--- src/rtl/uart_rx_pkg.sv ---
// Shared types and helpers for the UART byte receiver.
// UART_RX_PARITY_EN adds the PARITY state (8E1 framing instead of 8N1).
package uart_rx_pkg;

    localparam int unsigned DATA_BITS = 8;

    typedef enum logic [2:0] {
        IDLE      = 3'd0,
        START     = 3'd1,
        DATA      = 3'd2,
`ifdef UART_RX_PARITY_EN
        PARITY    = 3'd3,
`endif
        STOP      = 3'd4,
        WAIT_IDLE = 3'd5
    } rx_state_t;

    // Clocks per oversample tick, truncated.
    function automatic int unsigned calc_div(input int unsigned clk_hz,
                                             input int unsigned baud,
                                             input int unsigned oversample);
        return clk_hz / (baud * oversample);
    endfunction

endpackage

--- src/rtl/uart_baud_tick.sv ---
// Free-running oversample tick generator with restart for start-edge alignment.
// Identical for both framings (UART_RX_PARITY_EN has no effect here).
module uart_baud_tick
    import uart_rx_pkg::*;
#(
    parameter int unsigned CLK_HZ     = 50000000,
    parameter int unsigned BAUD       = 115200,
    parameter int unsigned OVERSAMPLE = 16
) (
    input  logic clk,
    input  logic rst_n,
    input  logic restart,
    output logic tick
);

    localparam int unsigned DIV   = calc_div(CLK_HZ, BAUD, OVERSAMPLE);
    localparam int unsigned CNT_W = (DIV > 1) ? $clog2(DIV) : 1;

    if (DIV < 1) begin : g_div_check
        $error("uart_baud_tick: CLK_HZ/(BAUD*OVERSAMPLE) must be at least 1");
    end

    logic [CNT_W-1:0] cnt_q, cnt_d;

    always_comb begin
        cnt_d = cnt_q + CNT_W'(1);
        if (restart || (cnt_q == CNT_W'(DIV - 1))) begin
            cnt_d = '0;
        end
    end

    always_ff @(posedge clk or negedge rst_n) begin
        if (!rst_n) begin
            cnt_q <= '0;
        end else begin
            cnt_q <= cnt_d;
        end
    end

    assign tick = (cnt_q == CNT_W'(DIV - 1));

endmodule

--- src/rtl/uart_byte_rx.sv ---
// UART receiver: 8N1 serial line to held byte plus valid/frame_err strobes.
// Define UART_RX_PARITY_EN for 8E1 framing with a parity check before the stop bit.
module uart_byte_rx
    import uart_rx_pkg::*;
#(
    parameter int unsigned CLK_HZ     = 50000000,
    parameter int unsigned BAUD       = 115200,
    parameter int unsigned OVERSAMPLE = 16
) (
    input  logic                 clk,
    input  logic                 rst_n,
    input  logic                 rx,
    output logic [DATA_BITS-1:0] data,
    output logic                 valid,
    output logic                 frame_err,
    output logic                 busy
);

    localparam int unsigned SCNT_W = $clog2(OVERSAMPLE);
    localparam int unsigned IDX_W  = $clog2(DATA_BITS);

    if ((OVERSAMPLE < 4) || ((OVERSAMPLE % 2) != 0)) begin : g_os_check
        $error("uart_byte_rx: OVERSAMPLE must be even and at least 4");
    end

    logic                 rx_meta_q, rxs_q;
    logic                 tick, restart_c, frame_ok_c;
    rx_state_t            state_q, state_d;
    logic [SCNT_W-1:0]    scnt_q, scnt_d;
    logic [IDX_W-1:0]     idx_q, idx_d;
    logic [DATA_BITS-1:0] shift_q, shift_d, data_q, data_d;
    logic                 valid_q, valid_d, ferr_q, ferr_d, busy_q, busy_d;
`ifdef UART_RX_PARITY_EN
    logic                 par_err_q, par_err_d;
`endif

    uart_baud_tick #(
        .CLK_HZ    (CLK_HZ),
        .BAUD      (BAUD),
        .OVERSAMPLE(OVERSAMPLE)
    ) u_tick (
        .clk    (clk),
        .rst_n  (rst_n),
        .restart(restart_c),
        .tick   (tick)
    );

    // Next-state, datapath and strobe logic.
    always_comb begin
        state_d   = state_q;
        scnt_d    = scnt_q;
        idx_d     = idx_q;
        shift_d   = shift_q;
        data_d    = data_q;
        valid_d   = 1'b0;
        ferr_d    = 1'b0;
        restart_c = 1'b0;
`ifdef UART_RX_PARITY_EN
        par_err_d  = par_err_q;
        frame_ok_c = rxs_q && !par_err_q;
`else
        frame_ok_c = rxs_q;
`endif
        case (state_q)
            IDLE: begin
                if (!rxs_q) begin
                    state_d   = START;
                    scnt_d    = '0;
                    restart_c = 1'b1;
                end
            end
            START: begin
                if (tick) begin
                    if (scnt_q == SCNT_W'(OVERSAMPLE / 2 - 1)) begin
                        scnt_d = '0;
                        idx_d  = '0;
                        state_d = rxs_q ? IDLE : DATA;
                    end else begin
                        scnt_d = scnt_q + SCNT_W'(1);
                    end
                end
            end
            DATA: begin
                if (tick) begin
                    if (scnt_q == SCNT_W'(OVERSAMPLE - 1)) begin
                        scnt_d  = '0;
                        shift_d = {rxs_q, shift_q[DATA_BITS-1:1]};
                        if (idx_q == IDX_W'(DATA_BITS - 1)) begin
`ifdef UART_RX_PARITY_EN
                            state_d = PARITY;
`else
                            state_d = STOP;
`endif
                        end else begin
                            idx_d = idx_q + IDX_W'(1);
                        end
                    end else begin
                        scnt_d = scnt_q + SCNT_W'(1);
                    end
                end
            end
`ifdef UART_RX_PARITY_EN
            PARITY: begin
                if (tick) begin
                    if (scnt_q == SCNT_W'(OVERSAMPLE - 1)) begin
                        scnt_d    = '0;
                        par_err_d = (^shift_q) ^ rxs_q;
                        state_d   = STOP;
                    end else begin
                        scnt_d = scnt_q + SCNT_W'(1);
                    end
                end
            end
`endif
            STOP: begin
                if (tick) begin
                    if (scnt_q == SCNT_W'(OVERSAMPLE - 1)) begin
                        scnt_d = '0;
                        if (frame_ok_c) begin
                            data_d  = shift_q;
                            valid_d = 1'b1;
                            state_d = IDLE;
                        end else begin
                            ferr_d  = 1'b1;
                            state_d = WAIT_IDLE;
                        end
                    end else begin
                        scnt_d = scnt_q + SCNT_W'(1);
                    end
                end
            end
            // A held-low line (break) must return high before a new start is accepted.
            WAIT_IDLE: begin
                if (rxs_q) begin
                    state_d = IDLE;
                end
            end
            default: begin
                state_d = IDLE;
            end
        endcase
        busy_d = (state_d != IDLE);
    end

    always_ff @(posedge clk or negedge rst_n) begin
        if (!rst_n) begin
            rx_meta_q <= 1'b1;
            rxs_q     <= 1'b1;
            state_q   <= IDLE;
            scnt_q    <= '0;
            idx_q     <= '0;
            shift_q   <= '0;
            data_q    <= '0;
            valid_q   <= 1'b0;
            ferr_q    <= 1'b0;
            busy_q    <= 1'b0;
`ifdef UART_RX_PARITY_EN
            par_err_q <= 1'b0;
`endif
        end else begin
            rx_meta_q <= rx;
            rxs_q     <= rx_meta_q;
            state_q   <= state_d;
            scnt_q    <= scnt_d;
            idx_q     <= idx_d;
            shift_q   <= shift_d;
            data_q    <= data_d;
            valid_q   <= valid_d;
            ferr_q    <= ferr_d;
            busy_q    <= busy_d;
`ifdef UART_RX_PARITY_EN
            par_err_q <= par_err_d;
`endif
        end
    end

    assign data      = data_q;
    assign valid     = valid_q;
    assign frame_err = ferr_q;
    assign busy      = busy_q;

endmodule

--- config.mk ---
export PLATFORM = asap7
export DESIGN_NAME = uart_byte_rx
export DESIGN_NICKNAME = d
export VERILOG_FILES = /design/src/rtl/uart_rx_pkg.sv /design/src/rtl/uart_baud_tick.sv /design/src/rtl/uart_byte_rx.sv
export SDC_FILE = /design/constraint.sdc
export NUM_CORES = 1
export LEC_CHECK = 0
export ABC_AREA = 1
export BUFFER_PORTS_ARGS = -buffer_cell BUFx2_ASAP7_75t_R
export CORE_MARGIN = 0.5
export CORE_UTILIZATION = 50
export CORNER = TC
export CTS_BUF_LIST = BUFx16f_ASAP7_75t_R
export CTS_CLUSTER_SIZE = 16
export DETAILED_ROUTE_END_ITERATION = 12
export PLACE_DENSITY = 0.82
export SLEW_MARGIN = 10
export SYNTH_ARGS = -nofsm -noshare
export SYNTH_HDL_FRONTEND = slang
export SYNTH_SLANG_ARGS = --single-unit
--- constraint.sdc ---
# times in ps, capacitances in fF
create_clock -name clk -period 760 [get_ports clk]
set_clock_uncertainty 20 [all_clocks]
set_input_delay 152 -clock clk [delete_from_list [all_inputs] [get_ports clk]]
set_output_delay 152 -clock clk [all_outputs]
set_load 2 [all_outputs]
==> impl_metrics.toml, run 1 <==
[sta]
worst_hold_slack_ps = 28.3
fin_tns_setup_ps = 0
fmax_mhz = 3220
rsz0062_at_grt = "no"
fin_crit_ps = 311
finalHoldViolCount = 0
tightest_slew_ps = 156
min_period_over_period_pct = 40.9
finalSetupViolCount = 0
relSlewSlack_pct = 51.2
slew_viol_final = 0

[global_routing]
grt_max_degree = 37
grt_pass1_wl_um = 722
grt_pass1_vias = 1678
globalRouteOverflowTotal = 0
grt.total_usage_pct = 7.41

[routing]
via_per_inst = 5.45
route.detailed.drc = 0
routedWlPerCell_um = 1.26
drt_first_pass_iters = 2
dr_total_vias = 1716
drt_iter0_drc = 24
drt-total-wl_um = 397
ant_nets = 0

[clock_tree]
cts_buffers = 5
htreeDepth = 2
clockBufferDepth = 2
clock_sinks = 36
cts_tree = "done"
postCtsSetupRepairBufs = 0
clk_pin_slew_ps = 11
clock_latency_ps = 40
cts_hold_buf = 0
cts-root-buf = "BUFx16f"
cts_resized = 0

[pwr]
switchingPower_uw = 26.9
swShare_pct = 24.8
pwr-share-comb_pct = 2.6
p_per_area_nw_per_um2 = 3130
p_leak_nw = 26.4
seqPwrFrac_pct = 31.9
peakVddDrop_v = 0.00138
p_int_uw = 81.5
p_clk_share_pct = 65.5

[finish]
regArea_um2 = 13.6
stdcell_count = 315
post-route-util_pct = 60.2
nNetsFinal = 261
fillers = 301
area_delta_synth_final_pct = 17.8
multiInputGateArea_um2 = 13.0
drive_gt1_share_pct = 17.0
diodes = 0

[run]
max_cap_viol_count = 0

[hold_path]
hold_depth = 1
hold_start = "rx_meta_q"
holdPathEnd = "frame_ok_c"
hp-class = "reg2reg"

[worst_setup_path]
rr_endpoint = "data[7]"
critPathRequiredTime_ps = 588
critPathLaunchType = "register"
startpoint = "data[1]"
crit_fanout = 2
crit_type = "reg2out"
reg2reg_depth = 8
rrSetupSlack_ps = 455
reg2reg_from = "u_tick.cnt_q[0]"
arrival_ps = 139
worstSetupEndpointType = "primary output"

[synth]
yosysWarnings = 1
synth-seq-cells = 36
synth_cell_type_count = 27
avgSynthCellArea_um2 = 0.142
synth_top_area_cell = "DFFASRHQNx1"
synth_seq_area_share_pct = 46.4
netlist_area_um2 = 29.4
netlist_top_cells_area = "DFFASRHQNx1, OAI21x1, NAND2x1, INVx1, NOR2x1"
synth_top_area_share_pct = 46.4
synth_cells = 208

[floorplan]
dieArea_um2 = 75.2
num_rows = 28
initial_core_util_pct = 51.1
die_x_um = 8.67
fp.dieH_um = 8.67
coreArea_um2 = 57.6
ios = 14

[placement]
dp_cells = 307
io_buffers = 13
post-dp-hpwl_um = 302
place_congestion = 0.513

[outcome]
status = "finished, final reports clean"
==> critical path, cell delays in order (launching register included) <==
cell	delay (ps)
DFFASRHQNx1	63
INVx1	14
BUFx2	22
==> through the flow <==
| step | setup slack (ps) | power [mW] | area, µm² |
|---|---|---|---|
| 2_1_floorplan | 471 | 0.0368 | 31.0 |
| 3_3_place_gp | 461 | 0.0380 | 32.8 |
| 3_5_place_dp | 459 | 0.0380 | 32.8 |
| 4_1_cts | 449 | 0.109 | 34.7 |
| 5_1_grt | 440 | 0.111 | 34.7 |
| 6_report | 449 | 0.108 | 34.7 |
==> placed cells by master, fill, tap and decap left out, types with 5 or more instances in the layout <==
cell type / Yosys / layout
NOR2x1: 16 / 16
DFFASRHQNx1: 36 / 36
INVx1: 42 / 42
NAND3x1: 5 / 5
AND3x1: 7 / 7
BUFx2: 2 / 13
TIEHIx1: 1 / 36
OAI21x1: 25 / 25
BUFx16f: 0 / 5
AO21x1: 10 / 10
NAND2x2: 5 / 5
NAND2x1: 27 / 27
==> power by group through the flow <==
stage	combinational (mW)	sequential [mW]	clock [mW]
final	0.00285	0.0346	0.0710
after global routing	0.00314	0.0346	0.0738
after CTS	0.00283	0.0346	0.0719
after detailed placement	0.00282	0.0352	0
after global placement	0.00281	0.0352	0
after floorplan	0.00156	0.0352	0
==> area by class of cell <==
| cell class | count | share of cell area, % |
|---|---|---|
| Multi-Input combinational cell | 120 | 37.4 |
| Timing Repair Buffer | 13 | 2.73 |
| Tie cell | 36 | 4.54 |
| Clock buffer | 5 | 4.63 |
| Clock inverter | 3 | 0.631 |
| Sequential cell | 36 | 39.4 |
| Inverter | 46 | 6.01 |
| Tap cell | 56 | 4.71 |
==> kinds of logic (layout without fill, tap and decap cells) <==
family	Yosys count	after routing	share of synthesized area, %
buf+inv	51	67	9.46
compound gates	42	42	15.8
xor+xnor	2	2	1.09
flops	36	36	46.4
fa+ha+maj	1	1	0.446
simple gates	75	75	26.7
other cells	1	36	0.149
==> flip-flops by register name, indices dropped and copies added (netlist names), 3 cells and up <==
register and count:
data 8, idx_q 3, scnt_q 4, shift_q 8, state_q 3, u_tick.cnt_q 5
==> cell usage after synthesis (all sizes together) <==
cell / number
AO21: 10
OAI21: 25
XOR2: 2
NOR2: 20
AOI21: 3
TIEHI: 1
OR3: 3
NAND2: 32
NAND3: 6
OR2: 1
DFFASRHQN: 36
BUF: 5
NOR3: 3
AOI22: 1
MAJ: 1
AND2: 3
AND3: 7
OA21: 2
INV: 46
OAI22: 1
==> routing by layer <==
metal | wire length, µm | global-route usage, % | vias to the layer above | share of wire [%]
M1 | - | - | 698 | -
M2 | 141 | 16.1 | 955 | 36
M3 | 221 | 15.6 | 51 | 56
M4 | 25 | 2.06 | 12 | 6.3
M5 | 8 | 2.55 | 0 | 2.0
M6 | 0 | 0 | 0 | 0
M7 | 0 | 0 | - | 0
==> worst max path at each step <==
stage,to,depth (start not counted),slack (ps)
2_1_floorplan,data[0],8,471
3_3_place_gp,data[7],8,461
3_5_place_dp,data[7],8,459
4_1_cts,data[6],2,449
5_1_grt,data[2],8,440
6_report,data[1],2,449
No activity file was read; power rests on OpenSTA's default activity.
==> run 2: changes to the inputs <==
ABC_AREA = 0   (was 1)
clock period = 300 ps   (was 760 ps; I/O delays follow)
==> impl_metrics.toml, run 2 <==
[finish]
fillers = 254
area_delta_synth_final_pct = 24.9
diodes = 0
post-route-util_pct = 65.6
stdcell_count = 296
mostFrequentLayoutCells = "DFFASRHQNx1, TIEHIx1, INVx1"
nNetsFinal = 247
drive_gt1_share_pct = 29.9

[synth]
netlist_area_um2 = 26.7
synth_cell_type_count = 30
synth_top_area_cell = "DFFASRHQNx1"
synthTopCellsByCount = "DFFASRHQNx1, INVx1, AND2x2"
netlist_top_cells_area = "DFFASRHQNx1, AOI21x1, AND2x2, INVx1, AND3x1"
synth-seq-cells = 36
avgSynthCellArea_um2 = 0.150
synth_most_common_cell = "DFFASRHQNx1"
ys_async_sr_fraction_pct = 100
synth_cells = 178
synth_top_area_share_pct = 51.1
yosysWarnings = 1
ys.flop_type = "DFFASRHQNx1"
synth_seq_area_share_pct = 51.1

[floorplan]
initial_core_util_pct = 52.6
die_x_um = 8.31
dieArea_um2 = 69.0
fp.dieH_um = 8.31
coreArea_um2 = 50.8
ios = 14
num_rows = 26

[worst_setup_path]
crit_fanout = 8
crit_type = "reg2reg"
arrival_ps = 305
path_delay_family = "simple AND/OR/NAND/NOR gates"
critPathLaunchType = "register"
cp_cell_sequence = "INVx2, OR5x1, BUFx3, OR4x1, NOR2x1, AOI21x1"
critPathBufInv = 2
critPathSlowestCell = "DFFASRHQNx1"
slowest_delay_ps = 62
worstSetupEndpointType = "register"
critPathRequiredTime_ps = 313

[clock_tree]
cts_tree = "done"
clockBufferDepth = 2
postCtsSetupRepairBufs = 0
clock_sinks = 36
cts_hold_buf = 0
clk_pin_slew_ps = 10
cts-root-buf = "BUFx16f"
htreeDepth = 2
cts_buffers = 5
clock_latency_ps = 39
cts_resized = 0

[routing]
drt_iter0_drc = 28
wl_m3_um = 209
wl_m4_um = 27
dr_total_vias = 1735
ant_nets = 0
m2_length_um = 161
route.detailed.drc = 0
via_per_inst = 5.86
routedWlPerCell_um = 1.38
drt_first_pass_iters = 4
top_layer = "M5"
drt-total-wl_um = 407

[global_routing]
grt_max_degree = 37
grt_pass1_wl_um = 698
grt.total_usage_pct = 8.11
globalRouteOverflowTotal = 0
grt_pass1_vias = 1635

[sta]
finalHoldViolCount = 0
rsz0062_at_grt = "no"
relSlewSlack_pct = 52.1
finalSetupViolCount = 0
fin_crit_ps = 292
worst_hold_slack_ps = 3.77
min_period_over_period_pct = 97.4
fmax_mhz = 3420
tightest_slew_ps = 153
slew_viol_final = 0
fin_tns_setup_ps = 0

[run]
max_cap_viol_count = 0

[pwr]
power_uw = 267
p_leak_nw = 28.1
p_per_area_nw_per_um2 = 8000
peakVddDrop_v = 0.00404

[placement]
place_congestion = 0.495
post-dp-hpwl_um = 310
dp_cells = 289
io_buffers = 13

[outcome]
status = "finished, final reports clean"

[hold_path]
hp-class = "in2reg"
[run 2: cell count changes in the layout (fill, tap and decap cells not counted), moves of 5 or more]
cell	before	now
AND4x1	0	5
NOR2x1	16	4
NAND2x1	27	6
AND2x2	3	23
OR3x1	3	9
AOI21x1	3	20
INVx1	42	24
OAI21x1	25	3
NAND3x1	5	0
NAND2x2	5	0
BUFx3	0	17
[run 2: routing by layer]
metal | global-route usage [%] | vias to the layer above
M7 | 0 | -
M6 | 0 | 0
M5 | 2.37 | 0
M4 | 2.08 | 16
M3 | 15.9 | 81
M2 | 19.4 | 948
M1 | - | 690
[run 2: report_power, final]
| group | total [mW] | internal [mW] | leakage (nW) | switching (mW) |
|---|---|---|---|---|
| Combinational | 0.00745 | 0.000770 | 19.9 | 0.00666 |
| Clock | 0.172 | 0.116 | 2.66 | 0.0553 |
| Sequential | 0.0876 | 0.0873 | 5.55 | 0.000268 |
| Total | 0.267 | 0.205 | 28.1 | 0.0622 |
[run 2: logic make-up after synthesis]
| family | Yosys count | synth area share, % |
|---|---|---|
| AO/OA/AOI/OAI | 38 | 16.3 |
| XOR/XNOR | 3 | 1.80 |
| buffers and inverters | 32 | 6.44 |
| flip-flops | 36 | 51.1 |
| other | 1 | 0.164 |
| AND/OR/NAND/NOR | 68 | 24.2 |
[run 2: worst paths after layout]
check                                startpoint          to  slack [ps]  cells after the start
max in group asynchronous                 rst_n  frame_ok_c         165                      1
worst min-delay path                         rx   rx_meta_q           4                      1
worst min register to register        rx_meta_q  frame_ok_c          29                      1
min in group asynchronous                 rst_n     data[5]          27                      1
worst max-delay path            u_tick.cnt_q[2]     data[0]           8                      6
worst max register to register  u_tick.cnt_q[2]     data[0]           8                      6
[run 2: area by class of cell]
class	count	area [µm²]	share of cell area, %
sequential	36	13.6	40.9
multi-input combinational	109	11.3	33.8
timing repair buffer	30	2.43	7.30
clock buffer	5	1.60	4.81
tie	36	1.57	4.72
tap	52	1.52	4.55
inverter	26	1.17	3.50
clock inverter	2	0.117	0.350
[run 2: per-stage QoR]
| stage | area, µm² | worst slack, ps |
|---|---|---|
| 2_1_floorplan | 28.2 | 2.51 |
| 3_3_place_gp | 31.6 | 16.7 |
| 3_5_place_dp | 31.6 | 12.3 |
| 4_1_cts | 33.3 | 9.85 |
| 5_1_grt | 33.3 | 1.57 |
| 6_report | 33.3 | 7.83 |
[run 2: worst reg2reg max path, stage delays in order, from the launching register on]
cell,delay (ps)
DFFASRHQNx1,62
INVx2,11
OR5x1,53
BUFx3,27
OR4x1,44
NOR2x1,48
AOI21x1,20
==> run 3: changes to the inputs <==
--- a/config.mk
+++ b/config.mk
@@ -9,4 +9,6 @@
 export BUFFER_PORTS_ARGS = -buffer_cell BUFx2_ASAP7_75t_R
+export CELL_PAD_IN_SITES_DETAIL_PLACEMENT = 1
+export CELL_PAD_IN_SITES_GLOBAL_PLACEMENT = 2
 export CORE_MARGIN = 0.5
-export CORE_UTILIZATION = 50
+export CORE_UTILIZATION = 41
 export CORNER = TC
@@ -15,3 +17,3 @@
 export DETAILED_ROUTE_END_ITERATION = 12
-export PLACE_DENSITY = 0.82
+export PLACE_DENSITY = 0.92
 export SLEW_MARGIN = 10
==> constraint.sdc (replaced) <==
# times in ps, capacitances in fF
create_clock -name clk -period 300 [get_ports clk]
set_clock_uncertainty 20 [all_clocks]
set_input_delay 30 -clock clk [delete_from_list [all_inputs] [get_ports clk]]
set_output_delay 30 -clock clk [all_outputs]
set_load 2 [all_outputs]
==> impl_metrics.toml, run 3 (synthesis results as in run 2) <==
[sta]
fmax_mhz = 3460
relSlewSlack_pct = 48.7
fin_crit_ps = 289
slew_viol_final = 0
fin_tns_setup_ps = 0
finalHoldViolCount = 0
rsz0062_at_grt = "no"
tightest_slew_ps = 164
finalSetupViolCount = 0
min_period_over_period_pct = 96.3

[outcome]
status = "finished, final reports clean"

[worst_setup_path]
arrival_ps = 301
cp_cell_sequence = "INVx2, OR5x1, BUFx3, OR4x1, AO221x1, OR3x1"
path_delay_family = "simple AND/OR/NAND/NOR gates"
critPathLaunchType = "register"
slowest_delay_ps = 61
critPathSlowestCell = "DFFASRHQNx1"
critPathRequiredTime_ps = 312
crit_type = "reg2reg"
startpoint = "u_tick.cnt_q[0]"
reg2reg_from = "u_tick.cnt_q[0]"
worstSetupEndpointType = "register"
crit_fanout = 5
critPathBufInv = 2

[pwr]
p_per_area_nw_per_um2 = 8010
power_uw = 273
switchingPower_uw = 66.4
p_clk_share_pct = 64.9
peakVddDrop_v = 0.00288
seqPwrFrac_pct = 32.1
pwr-share-comb_pct = 3.1
p_leak_nw = 29.0
swShare_pct = 24.4
p_int_uw = 206

[placement]
dp_cells = 297
place_congestion = 0.496
io_buffers = 13
dpl_cell_area_um2 = 32.0
post-dp-hpwl_um = 344

[finish]
drive_gt1_share_pct = 31.2
regArea_um2 = 13.6
diodes = 0
nNetsFinal = 252
area_delta_synth_final_pct = 27.5
mostFrequentLayoutCells = "DFFASRHQNx1, TIEHIx1, INVx1"
fillers = 444
stdcell_count = 308
multiInputGateArea_um2 = 11.3
fin_area_um2 = 34.0

[clock_tree]
htreeDepth = 2
clock_latency_ps = 40
clock_sinks = 36
cts_buffers = 5
cts-root-buf = "BUFx16f"
clk_pin_slew_ps = 10
clockBufferDepth = 2
cts_tree = "done"

[global_routing]
grt.total_usage_pct = 8.17
globalRouteOverflowTotal = 0
grt_pass1_wl_um = 796
grt_max_degree = 37
grt_pass1_vias = 1723

[floorplan]
fp.dieH_um = 9.07
dieArea_um2 = 82.2
num_rows = 29
initial_core_util_pct = 42.7
ios = 14
coreArea_um2 = 62.6
die_x_um = 9.07

[hold_path]
hold_start = "rx"
hp-class = "in2reg"

[routing]
dr_total_vias = 1817
top_layer = "M5"
wl_m4_um = 27
drt_first_pass_iters = 2
drt-total-wl_um = 480
ant_nets = 0
routedWlPerCell_um = 1.56
drt_iter0_drc = 47
via_per_inst = 5.90
wl_m3_um = 250
route.detailed.drc = 0
m2_length_um = 189

[run]
max_cap_viol_count = 0
## run 3: final cells by class
type / instances / area share [%]
clock buffers: 5 / 4.71
clock inverters: 3 / 0.514
inverters: 26 / 3.43
multi-input cells: 109 / 33.2
flip-flops and latches: 36 / 40.1
well taps: 58 / 4.97
tie cells: 36 / 4.63
repair buffers: 35 / 8.48
## run 3: metrics by stage
stage	utilization [%]	hold WS, ps	setup WS (ps)
6_report	54.4	7.73	11.1
5_1_grt	54.4	5.95	2.07
4_1_cts	54.3	0.263	9.39
3_5_place_dp	51.2	15.5	15.7
3_3_place_gp	51.2	15.4	18.0
2_1_floorplan	-	-16.7	2.51
## run 3: per-layer routing
metal / up-vias / global-route usage (%)
M5: 0 / 3.03
M3: 64 / 16.3
M4: 12 / 2.44
M6: 0 / 0
M7: - / 0
M2: 1040 / 18.2
M1: 701 / -
## run 3: tightest hold or removal path, delay by kind of cell
family	cells	cell delay, ps
buffers and inverters	3	50
## run 3: repair_timing
item	CTS	global route
setup buffers	0	0
endpoints found under the hold margin	1	2
endpoints found under the setup margin	0	1
gates resized for setup	0	0
hold buffers	2	1
## run 3: power groups by stage
stage | clock network [mW] | logic, mW | registers, mW
2_1_floorplan | 0 | 0.00415 | 0.0889
3_3_place_gp | 0 | 0.00749 | 0.0889
3_5_place_dp | 0 | 0.00754 | 0.0889
4_1_cts | 0.178 | 0.00796 | 0.0874
5_1_grt | 0.183 | 0.00903 | 0.0874
6_report | 0.177 | 0.00835 | 0.0874
## run 3: final timing paths
| check | end | slack (ps) | cells after the start |
|---|---|---|---|
| setup / recovery | busy | 11 | 6 |
| hold / removal | rx_meta_q | 8 | 3 |
| hold reg to reg | frame_ok_c | 27 | 1 |
| min in group asynchronous | shift_q[7] | 11 | 2 |
| setup reg to reg | busy | 11 | 6 |
| max in group asynchronous | frame_ok_c | 176 | 2 |
